==> config.mk <==
export PLATFORM = asap7
export DESIGN_NAME = mem_arbiter
export DESIGN_NICKNAME = d
export VERILOG_FILES = /design/src/rtl/mem_arbiter.sv
export SDC_FILE = /design/constraint.sdc
export NUM_CORES = 1
export LEC_CHECK = 0
export ABC_AREA = 0
export BUFFER_PORTS_ARGS = -buffer_cell BUFx2_ASAP7_75t_R
export CORE_ASPECT_RATIO = 0.6
export CORE_UTILIZATION = 38
export CORNER = WC
export CTS_CLUSTER_SIZE = 30
export DETAILED_ROUTE_END_ITERATION = 6
export PLACE_DENSITY = 0.7
export SLEW_MARGIN = 20
export SYNTH_ARGS = -nofsm -noshare
export SYNTH_HDL_FRONTEND = slang
export SYNTH_SLANG_ARGS = --single-unit
==> constraint.sdc <==
# times in ps, capacitances in fF
create_clock -name clk_i -period 270 [get_ports clk_i]
set_input_delay 40.5 -clock clk_i [delete_from_list [all_inputs] [get_ports clk_i]]
set_output_delay 40.5 -clock clk_i [all_outputs]
set_load 2 [all_outputs]
==> src/rtl/mem_arbiter.sv <==
// Two-requester arbiter/sequencer in front of a single-port RAM with combinational read.
// One access per three cycles: IDLE samples requests, SERVE drives the RAM, ACK returns data.
module mem_arbiter #(
  parameter int ADDR_W     = 4,
  parameter int DATA_W     = 4,
  parameter int FIXED_PRIO = 0
) (
  input  logic              clk_i,
  input  logic              rst_i,
  input  logic              a_req_i,
  input  logic              a_we_i,
  input  logic [ADDR_W-1:0] a_addr_i,
  input  logic [DATA_W-1:0] a_wdata_i,
  output logic              a_ack_o,
  output logic [DATA_W-1:0] a_rdata_o,
  input  logic              b_req_i,
  input  logic              b_we_i,
  input  logic [ADDR_W-1:0] b_addr_i,
  input  logic [DATA_W-1:0] b_wdata_i,
  output logic              b_ack_o,
  output logic [DATA_W-1:0] b_rdata_o,
  output logic              mem_load_o,
  output logic [ADDR_W-1:0] mem_addr_o,
  output logic [DATA_W-1:0] mem_in_o,
  input  logic [DATA_W-1:0] mem_rdata_i,
  output logic              busy_o
);

  typedef enum logic [1:0] {
    IDLE  = 2'd0,
    SERVE = 2'd1,
    ACK   = 2'd2
  } state_e;

  localparam logic FIXED_EN = (FIXED_PRIO != 0);

  state_e            state_q, state_d;
  logic              sel_q, sel_d;
  logic              last_q, last_d;
  logic [DATA_W-1:0] a_rdata_q, a_rdata_d;
  logic [DATA_W-1:0] b_rdata_q, b_rdata_d;

  // State, grant and read-data registers; last resets to B so A wins the first tie.
  always_ff @(posedge clk_i or posedge rst_i) begin
    if (rst_i) begin
      state_q   <= IDLE;
      sel_q     <= 1'b0;
      last_q    <= 1'b1;
      a_rdata_q <= '0;
      b_rdata_q <= '0;
    end else begin
      state_q   <= state_d;
      sel_q     <= sel_d;
      last_q    <= last_d;
      a_rdata_q <= a_rdata_d;
      b_rdata_q <= b_rdata_d;
    end
  end

  // Next-state: arbitrate in IDLE, capture the RAM word at the end of SERVE.
  always_comb begin
    state_d   = state_q;
    sel_d     = sel_q;
    last_d    = last_q;
    a_rdata_d = a_rdata_q;
    b_rdata_d = b_rdata_q;
    case (state_q)
      IDLE: begin
        if (a_req_i && b_req_i) begin
          sel_d   = FIXED_EN ? 1'b0 : ~last_q;
          state_d = SERVE;
        end else if (a_req_i) begin
          sel_d   = 1'b0;
          state_d = SERVE;
        end else if (b_req_i) begin
          sel_d   = 1'b1;
          state_d = SERVE;
        end else begin
          state_d = IDLE;
        end
      end
      SERVE: begin
        // Read data is the pre-write word even for a write access.
        if (sel_q) begin
          b_rdata_d = mem_rdata_i;
        end else begin
          a_rdata_d = mem_rdata_i;
        end
        last_d  = sel_q;
        state_d = ACK;
      end
      ACK: begin
        state_d = IDLE;
      end
      default: begin
        state_d = IDLE;
      end
    endcase
  end

  // Outputs decoded from registered state/sel only, so reset kills mem_load at once.
  always_comb begin
    mem_load_o = 1'b0;
    mem_addr_o = '0;
    mem_in_o   = '0;
    a_ack_o    = 1'b0;
    b_ack_o    = 1'b0;
    busy_o     = (state_q != IDLE);
    case (state_q)
      SERVE: begin
        if (sel_q) begin
          mem_load_o = b_we_i;
          mem_addr_o = b_addr_i;
          mem_in_o   = b_wdata_i;
        end else begin
          mem_load_o = a_we_i;
          mem_addr_o = a_addr_i;
          mem_in_o   = a_wdata_i;
        end
      end
      ACK: begin
        a_ack_o = ~sel_q;
        b_ack_o = sel_q;
      end
      default: begin
        mem_load_o = 1'b0;
      end
    endcase
  end

  assign a_rdata_o = a_rdata_q;
  assign b_rdata_o = b_rdata_q;

endmodule
==> results of run 1 <==
metrics by stage:
step | utilization (%) | power [mW] | std cells | TNS, ps
floorplan | - | 0.255 | 103 | -4.72
global placement | 56.8 | 0.298 | 181 | -413
detailed placement | 56.8 | 0.301 | 181 | -459
CTS | 60.6 | 0.351 | 185 | -1285
global route | 61.8 | 0.374 | 188 | -1485
finish | 61.8 | 0.362 | 188 | -1305
state kept, by name (all words and copies together) (netlist names):
signal,flops
a_rdata_o,4
b_rdata_o,4
state_q,2
last_q,1
sel_q,1
power by group through the flow:
stage,logic (mW),clock network (mW),registers (mW)
global placement,0.212,0,0.0856
finish,0.244,0.0325,0.0847
CTS,0.234,0.0325,0.0847
floorplan,0.171,0,0.0841
detailed placement,0.215,0,0.0861
global route,0.254,0.0345,0.0857
placed cells by master (no fill, tap or decap):
cell / synthesis / layout
NAND2x2: 1 / 1
BUFx2: 2 / 44
AND3x1: 4 / 3
BUFx6f: 2 / 14
BUFx3: 1 / 3
AND4x2: 4 / 4
DFFASRHQNx1: 12 / 12
AND3x2: 0 / 1
AOI21x1: 4 / 4
OR4x1: 4 / 4
AND2x4: 0 / 1
OR3x2: 1 / 1
OA21x2: 5 / 5
AO21x1: 10 / 10
BUFx8: 0 / 1
OAI22x1: 1 / 1
TIEHIx1: 1 / 12
AND2x2: 19 / 18
OA211x2: 1 / 1
INVx8: 1 / 1
INVx1: 17 / 17
timing repair:
item / in CTS / in global routing
hold endpoints to repair: 0 / 0
setup endpoints to repair: 21 / 21
resized for setup: 20 / 4
setup buffers: 0 / 3
cloned: 0 / 0
pin swaps: 3 / 3
path summary, 6_finish.rpt:
kind / from / end / slack [ps]
hold reg to reg: a_rdata_o[1] / a_rdata_o[1] / 82
hold / removal: b_req_i / sel_q / 3
setup / recovery: sel_q / mem_in_o[0] / -105
max in group asynchronous: rst_i / last_q / 181
setup reg to reg: sel_q / b_rdata_o[3] / -22
min in group asynchronous: rst_i / b_rdata_o[2] / 10
cell families (layout without fill, tap and decap cells):
group,Yosys count,count (layout),synth area share (%)
AO/OA/AOI/OAI,21,21,17.9
other,1,12,0.371
buffers and inverters,25,80,16.5
flip-flops,12,12,38.6
AND/OR/NAND/NOR,33,33,26.6
metal layers:
layer / GRT usage, % / wire length (um)
M7: 0 / 0
M6: 0 / 0
M5: 3.65 / 31
M4: 3.46 / 25
M3: 10.5 / 118
M2: 11.4 / 99
final cells by class:
class | instances | area [sq um] | share of cell area, %
clock buffer | 4 | 0.394 | 2.21
inverter | 18 | 0.889 | 4.98
multi-input combinational | 54 | 5.32 | 29.8
sequential | 12 | 4.55 | 25.5
tap | 30 | 0.875 | 4.90
tie | 12 | 0.525 | 2.94
timing repair buffer | 58 | 5.29 | 29.7
critical path, delay by kind of cell (launching register included):
family | cells | cell delay [ps]
AO/OA/AOI/OAI | 1 | 32
AND/OR/NAND/NOR | 2 | 62
flip-flops | 1 | 110
buffers and inverters | 2 | 68
==> results.json, run 1 <==
{
  "outcome": "finished with violations",
  "violations": "negative setup slack",
  "maxCapViolCount": 0,
  "final_area_sq_um": 17.8,
  "internal_power_uw": 228,
  "critPathSlowestCell": "DFFASRHQNx1",
  "routedWlPerCell_um": 1.46,
  "numClockSinks": 12,
  "grt_usage_pct": 5.84,
  "netSwitchingPower_uw": 133,
  "max_freq_mhz": 2670,
  "hold_class": "in -> reg",
  "netlist_area_sq_um": 11.8,
  "cts_hold_buf": 0,
  "areaGrowthSynthToFinish_pct": 51.5,
  "route.vias.total": 1047,
  "hold_violations": 0,
  "p_leak_nw": 227,
  "io_pins": 46,
  "worst_slew_pin_slew_ps": 159,
  "slowest_delay_ps": 110,
  "tritoncts": "built",
  "clock_tree.buffer_depth": 2,
  "ff2ff_path_depth": 4,
  "rsz0062_at_grt": "true",
  "critical_path_arrival_ps": 335,
  "initial_core_util_pct": 40.8,
  "place_congestion": 0.487,
  "comb_power_share_pct": 67.6,
  "hold_slack_ps": 3.32,
  "grt_pass1_vias": 1035,
  "initialDrtViolationCount": 7,
  "ctsRootBufferMaster": "BUFx2",
  "startpoint_type": "flop",
  "synth_top_area_share_pct": 38.6,
  "dpl.hpwl_um": 231,
  "numCtsBuffers": 3,
  "routed_via_density": 5.57,
  "dp_slack_ps": -35.3,
  "yosys_register_bits": 12,
  "dpl_cell_area_sq_um": 16.4,
  "std_cell_rows": 15,
  "drive_above_1_share_pct": 60.1,
  "clk_latency_ps": 62,
  "yosysSeqAreaShare_pct": 38.6,
  "first_pass_iters": 2,
  "crit_chain": "BUFx6f > AND2x2 > AO21x1 > AND2x2 > BUFx6f",
  "ir_drop_v": 0.00422,
  "worst_slack_ps": -105,
  "core_region_area_sq_um": 28.9,
  "drtAntennaViolNets": 0,
  "min_path_cells": 3,
  "syn_avg_cell_area_sq_um": 0.128,
  "diodes": 0,
  "power_frac_clock_pct": 9.0,
  "cts.htree.levels": 1,
  "yosys.area.top_type": "DFFASRHQNx1",
  "path_clk_slew_ps": 36,
  "grt_max_degree": 13,
  "synth_warnings": 1,
  "switching_share_pct": 36.8,
  "synth_area_leaders": "DFFASRHQNx1 (39%), AND2x2 (14%), AO21x1 (7.4%)",
  "port_buffers": 45,
  "synthCells": 92,
  "crit_fanout": 9,
  "async_flop_share_pct": 100,
  "synth_cell_types": 19,
  "relSlewSlack_pct": 50.3,
  "setup_viol": 21,
  "worst_setup_path_end_kind": "output pin",
  "synthTopCellsByCount": "AND2x2 (19), INVx1 (17), DFFASRHQNx1 (12)",
  "drc": 0,
  "critPathRequiredTime_ps": 230,
  "skew_ps": 4.18,
  "min_period_over_period_pct": 139,
  "yosysMostFrequentCell": "AND2x2",
  "nets": 185,
  "die_area_sq_um": 58.0,
  "crit_type": "reg -> out",
  "grt_pass1_wl_um": 433,
  "routed_wl_um": 275,
  "p_per_area_mw_per_mm2": 20300,
  "die_h_um": 6.31,
  "overflow": 0,
  "drv_slew": 0,
  "synthFlopType": "DFFASRHQNx1",
  "seqPwrFrac_pct": 23.4,
  "fin_crit_ps": 375,
  "nFillCells": 161,
  "die_x_um": 9.19
}
No activity file was read; power rests on OpenSTA's default activity.
==> run 2: changes to the inputs <==
- BUFFER_PORTS_ARGS: -buffer_cell BUFx2_ASAP7_75t_R -> -buffer_cell BUFx3_ASAP7_75t_R
- clock period: 270 -> 315 ps (I/O delays scaled with it)
==> run 2 against run 1 <==
Against the previous run: the run still ends with negative setup slack unresolved; highest routed layer unchanged; power down 16%; combinational power down 12%; core utilization up 1.2 points; non-clock buffer count down 2.
==> results.json, run 2 (synthesis results as in run 1) <==
{
  "critPathRequiredTime_ps": 268,
  "final_cell_mix": "BUFx3 (37), AND2x2 (19), INVx1 (16), BUFx6f (14)",
  "grt_usage_pct": 6.56,
  "first_pass_iters": 2,
  "diodes": 0,
  "hold_class": "in -> reg",
  "layout_commonest_cell": "BUFx3",
  "worst_slack_ps": -60.1,
  "initialDrtViolationCount": 6,
  "drive_above_1_share_pct": 60.3,
  "initial_core_util_pct": 40.8,
  "final_area_sq_um": 18.2,
  "worst_setup_path_end_kind": "output pin",
  "drc": 0,
  "maxCapViolCount": 0,
  "use_m3_pct": 12.2,
  "crit_type": "reg -> out",
  "place_congestion": 0.492,
  "grt_use_m2_pct": 12.5,
  "grt_most_used_layer": "M2",
  "crit_chain": "BUFx6f > AND2x2 > AO21x1 > AND2x2 > BUFx6f",
  "fin_cells": 186,
  "crit_family": "flip-flops",
  "overflow": 0,
  "worst_slew_pin_slew_ps": 62.6,
  "drtAntennaViolNets": 0,
  "clk_latency_ps": 60,
  "cts.htree.levels": 1,
  "dpl_cell_area_sq_um": 16.5,
  "skew_ps": 3.84,
  "numCtsBuffers": 3,
  "ir_drop_v": 0.00318,
  "core_region_area_sq_um": 28.9,
  "p_leak_nw": 240,
  "fin_util_pct": 63.0,
  "clock_tree.buffer_depth": 2,
  "startpoint_type": "flop",
  "outcome": "finished with violations",
  "slowest_delay_ps": 105,
  "routed_via_density": 5.75,
  "port_buffers": 45,
  "grt_max_degree": 12,
  "placed_cells": 177,
  "fin_setup_tns_ps": -600,
  "io_pins": 46,
  "fin_crit_ps": 375,
  "critPathSlowestCell": "DFFASRHQNx1",
  "hold_violations": 0,
  "relSlewSlack_pct": 80.4,
  "drv_slew": 0,
  "grt_pass1_wl_um": 485,
  "route.vias.total": 1069,
  "die_x_um": 9.19,
  "min_period_over_period_pct": 119,
  "areaGrowthSynthToFinish_pct": 54.3,
  "path_buf_inv": 2,
  "violations": "negative setup slack",
  "die_area_sq_um": 58.0,
  "setup_viol": 13,
  "routed_wl_um": 287,
  "max_freq_mhz": 2670,
  "power_uw": 305,
  "use_m4_pct": 3.67,
  "die_h_um": 6.31,
  "p_per_area_mw_per_mm2": 16800,
  "r2r_slack_ps": -5,
  "ctsRootBufferMaster": "BUFx2",
  "critical_path_arrival_ps": 328,
  "path_clk_slew_ps": 33,
  "routedWlPerCell_um": 1.54,
  "crit_fanout": 10,
  "grt_pass1_vias": 1101,
  "std_cell_rows": 15,
  "dpl.hpwl_um": 229,
  "numClockSinks": 12,
  "rsz0062_at_grt": "true",
  "tritoncts": "built",
  "nets": 184
}
## run 2: layer usage
metal	routed length, um	share of wire [%]	vias up
M1	-	-	410
M2	88	31	521
M3	128	45	96
M4	35	12	42
M5	34	12	0
M6	0	0	0
M7	0	0	-
## run 2: stage by stage
step | setup WS [ps] | hold slack (ps)
global placement | -0.509 | 58.9
global route | -67.8 | 8.78
CTS | -58.7 | 8.79
detailed placement | -5.08 | 59.2
finish | -60.1 | 8.25
floorplan | 32.7 | 50.5
## run 2: final timing paths
check | end | from | depth (start not counted)
min | sel_q | b_req_i | 3
max in group asynchronous | state_q[0] | rst_i | 4
max | mem_addr_o[1] | sel_q | 5
max reg2reg | a_rdata_o[2] | sel_q | 5
min reg2reg | a_rdata_o[0] | a_rdata_o[0] | 1
min in group asynchronous | b_rdata_o[1] | rst_i | 3
## run 2: layout make-up
cell class	instances	area, sq um
Sequential cell	12	4.55
Clock buffer	3	0.219
Tie cell	12	0.525
Timing Repair Buffer	56	5.64
Fill cell	159	10.7
Timing Repair inverter	1	0.0729
Inverter	18	0.933
Multi-Input combinational cell	54	5.37
Tap cell	30	0.875
## run 2: tightest hold or removal path, stage by stage
cell,delay [ps]
BUFx3,22
INVx1,12
OAI22x1,13
## run 2: what timing repair did
action,4_1_cts,5_1_grt
resized for setup,20,5
hold buffers,1,0
endpoints found under the hold margin,3,0
endpoints found under the setup margin,16,19
gates cloned,1,0
pin swaps,0,2
setup buffers,4,1
## run 2: power by group
part / leakage, nW / switching [mW] / internal [mW]
registers: 31.1 / 0.00930 / 0.0632
logic: 206 / 0.0945 / 0.119
clock network: 2.83 / 0.0110 / 0.00764
total: 240 / 0.115 / 0.190
==> run 3: changes to the inputs <==
- SETUP_SLACK_MARGIN: not set -> 40.0
==> run 3 against run 2 <==
Against the previous run: combinational power rose by 6%; power up 7.3%; sequential cell count is the same; first-iteration DRC count grew to 2.5 times the previous value; core utilization is 2.1 points higher; the flow still finishes with violations (negative setup slack); highest routed layer unchanged; non-clock buffer count rose by 2; sequential share of layout area down 0.80 points; cell area is 3.3% higher; clock skew increased by 1.0 ps.
==> results.json, run 3 (synthesis results as in run 1) <==
{
  "outcome": "finished with violations",
  "violations": "negative setup slack",
  "relSlewSlack_pct": 70.1,
  "hold_class": "in -> reg",
  "areaGrowthSynthToFinish_pct": 59.4,
  "routedWlPerCell_um": 1.59,
  "slowest_delay_ps": 105,
  "drtAntennaViolNets": 0,
  "drive_above_1_share_pct": 61.0,
  "max_freq_mhz": 2640,
  "crit_type": "reg -> out",
  "fin_cells": 189,
  "initialDrtViolationCount": 15,
  "crit_chain": "BUFx6f > AND2x2 > AO21x1 > AND2x2 > BUFx6f",
  "routed_via_density": 5.71,
  "grt_pass1_wl_um": 485,
  "initial_core_util_pct": 40.8,
  "p_leak_nw": 253,
  "fin_util_pct": 65.1,
  "clock_tree.buffer_depth": 2,
  "fin_setup_tns_ps": -725,
  "hold_slack_ps": 4.91,
  "min_period_over_period_pct": 120,
  "path_buf_inv": 2,
  "dpl.hpwl_um": 237,
  "clk_latency_ps": 62,
  "ir_drop_v": 0.00361,
  "worst_slew_pin_slew_ps": 95.6,
  "first_pass_iters": 2,
  "std_cell_rows": 15,
  "die_x_um": 9.19,
  "hold_end": "sel_q",
  "drc": 0,
  "ff2ff_path_depth": 6,
  "critical_path_arrival_ps": 331,
  "numClockSinks": 12,
  "reg2reg_from": "sel_q",
  "maxCapViolCount": 0,
  "fin_crit_ps": 378,
  "cts.htree.levels": 1,
  "io_pins": 46,
  "place_congestion": 0.493,
  "hold_violations": 0,
  "final_cell_mix": "BUFx3 (36), AND2x2 (18), BUFx6f (17), INVx1 (16)",
  "skew_ps": 4.84,
  "routed_wl_um": 301,
  "crit_fanout": 10,
  "setup_viol": 18,
  "nets": 186,
  "port_buffers": 45,
  "drv_slew": 0,
  "grt_max_degree": 12,
  "rsz0062_at_grt": "true",
  "hp-start": "b_req_i",
  "grt_pass1_vias": 1072,
  "overflow": 0,
  "grt_usage_pct": 6.56,
  "tritoncts": "built",
  "ctsRootBufferMaster": "BUFx2",
  "layout_commonest_cell": "BUFx3",
  "r2r_slack_ps": -22,
  "worst_setup_path_end_kind": "output pin",
  "critPathSlowestCell": "DFFASRHQNx1",
  "path_clk_slew_ps": 37,
  "regToRegEndpoint": "a_rdata_o[0]",
  "startpoint_type": "flop",
  "core_region_area_sq_um": 28.9,
  "worst_slack_ps": -63.4,
  "diodes": 0,
  "route.vias.total": 1079,
  "die_area_sq_um": 58.0,
  "critPathRequiredTime_ps": 268,
  "crit_family": "flip-flops",
  "p_per_area_mw_per_mm2": 17400,
  "min_path_cells": 3,
  "placed_cells": 177,
  "numCtsBuffers": 3,
  "nFillCells": 133,
  "die_h_um": 6.31
}
==> run 3: cell count changes in the layout (fill, tap and decap cells not counted), sizes merged <==
cell,previous run,this run
BUF,59,62
==> run 3: power by group <==
group	internal (mW)	switching (mW)
registers	0.0631	0.00924
clock network	0.0159	0.0122
logic	0.128	0.0982
==> run 3: worst max-delay path by stage <==
stage | endpoint | slack [ps] | start | cells past startpoint
5_1_grt | mem_in_o[3] | -75 | sel_q | 5
4_1_cts | mem_in_o[3] | -64 | sel_q | 5
3_3_place_gp | mem_in_o[0] | 0.8 | sel_q | 4
6_report | mem_in_o[3] | -63 | sel_q | 5
3_5_place_dp | b_rdata_o[2] | -5 | sel_q | 3
2_1_floorplan | mem_addr_o[0] | 38 | state_q[1] | 4
==> run 3: area by class of cell <==
type,count,area (sq um),share of cell area [%]
Timing Repair inverter,1,0.0875,0.466
Tie cell,12,0.525,2.80
Clock buffer,4,0.394,2.10
Multi-Input combinational cell,54,5.42,28.9
Inverter,18,0.933,4.97
Timing Repair Buffer,58,5.99,31.9
Tap cell,30,0.875,4.66
Sequential cell,12,4.55,24.2
==> run 3: layer usage <==
metal  share of wire (%)  track usage [%]  up-vias  wire length (um)
M7                     0                0        -                 0
M6                     0                0        0                 0
M5                   8.3             3.05        0                25
M4                    10             3.67       41                31
M3                    48             13.0       79               144
M2                    34             12.5      544               101
M1                     -                -      415                 -
==> run 3: timing repair <==
item                       in CTS  in global routing
hold buffers                    1                  0
setup buffers                   4                  2
gates resized for setup        26                  3
pin swaps                       0                  6
cloned                          1                  0
setup endpoints to repair      21                 22
hold endpoints to repair        5                  0
==> run 3: metrics by stage <==
step / worst slack, ps / power, mW / instance area, sq um
finish: -63.4 / 0.327 / 18.8
floorplan: 37.7 / 0.219 / 12.3
CTS: -63.7 / 0.319 / 18.5
global route: -74.6 / 0.339 / 18.8
global placement: 0.806 / 0.255 / 16.7
detailed placement: -5.07 / 0.258 / 16.7
==> run 3: worst register-to-register path: cells and delay by family, from the launching register on <==
kind / cells / stage delay (ps)
buf+inv: 4 / 116
simple gates: 1 / 71
flops: 1 / 99
compound gates: 1 / 21
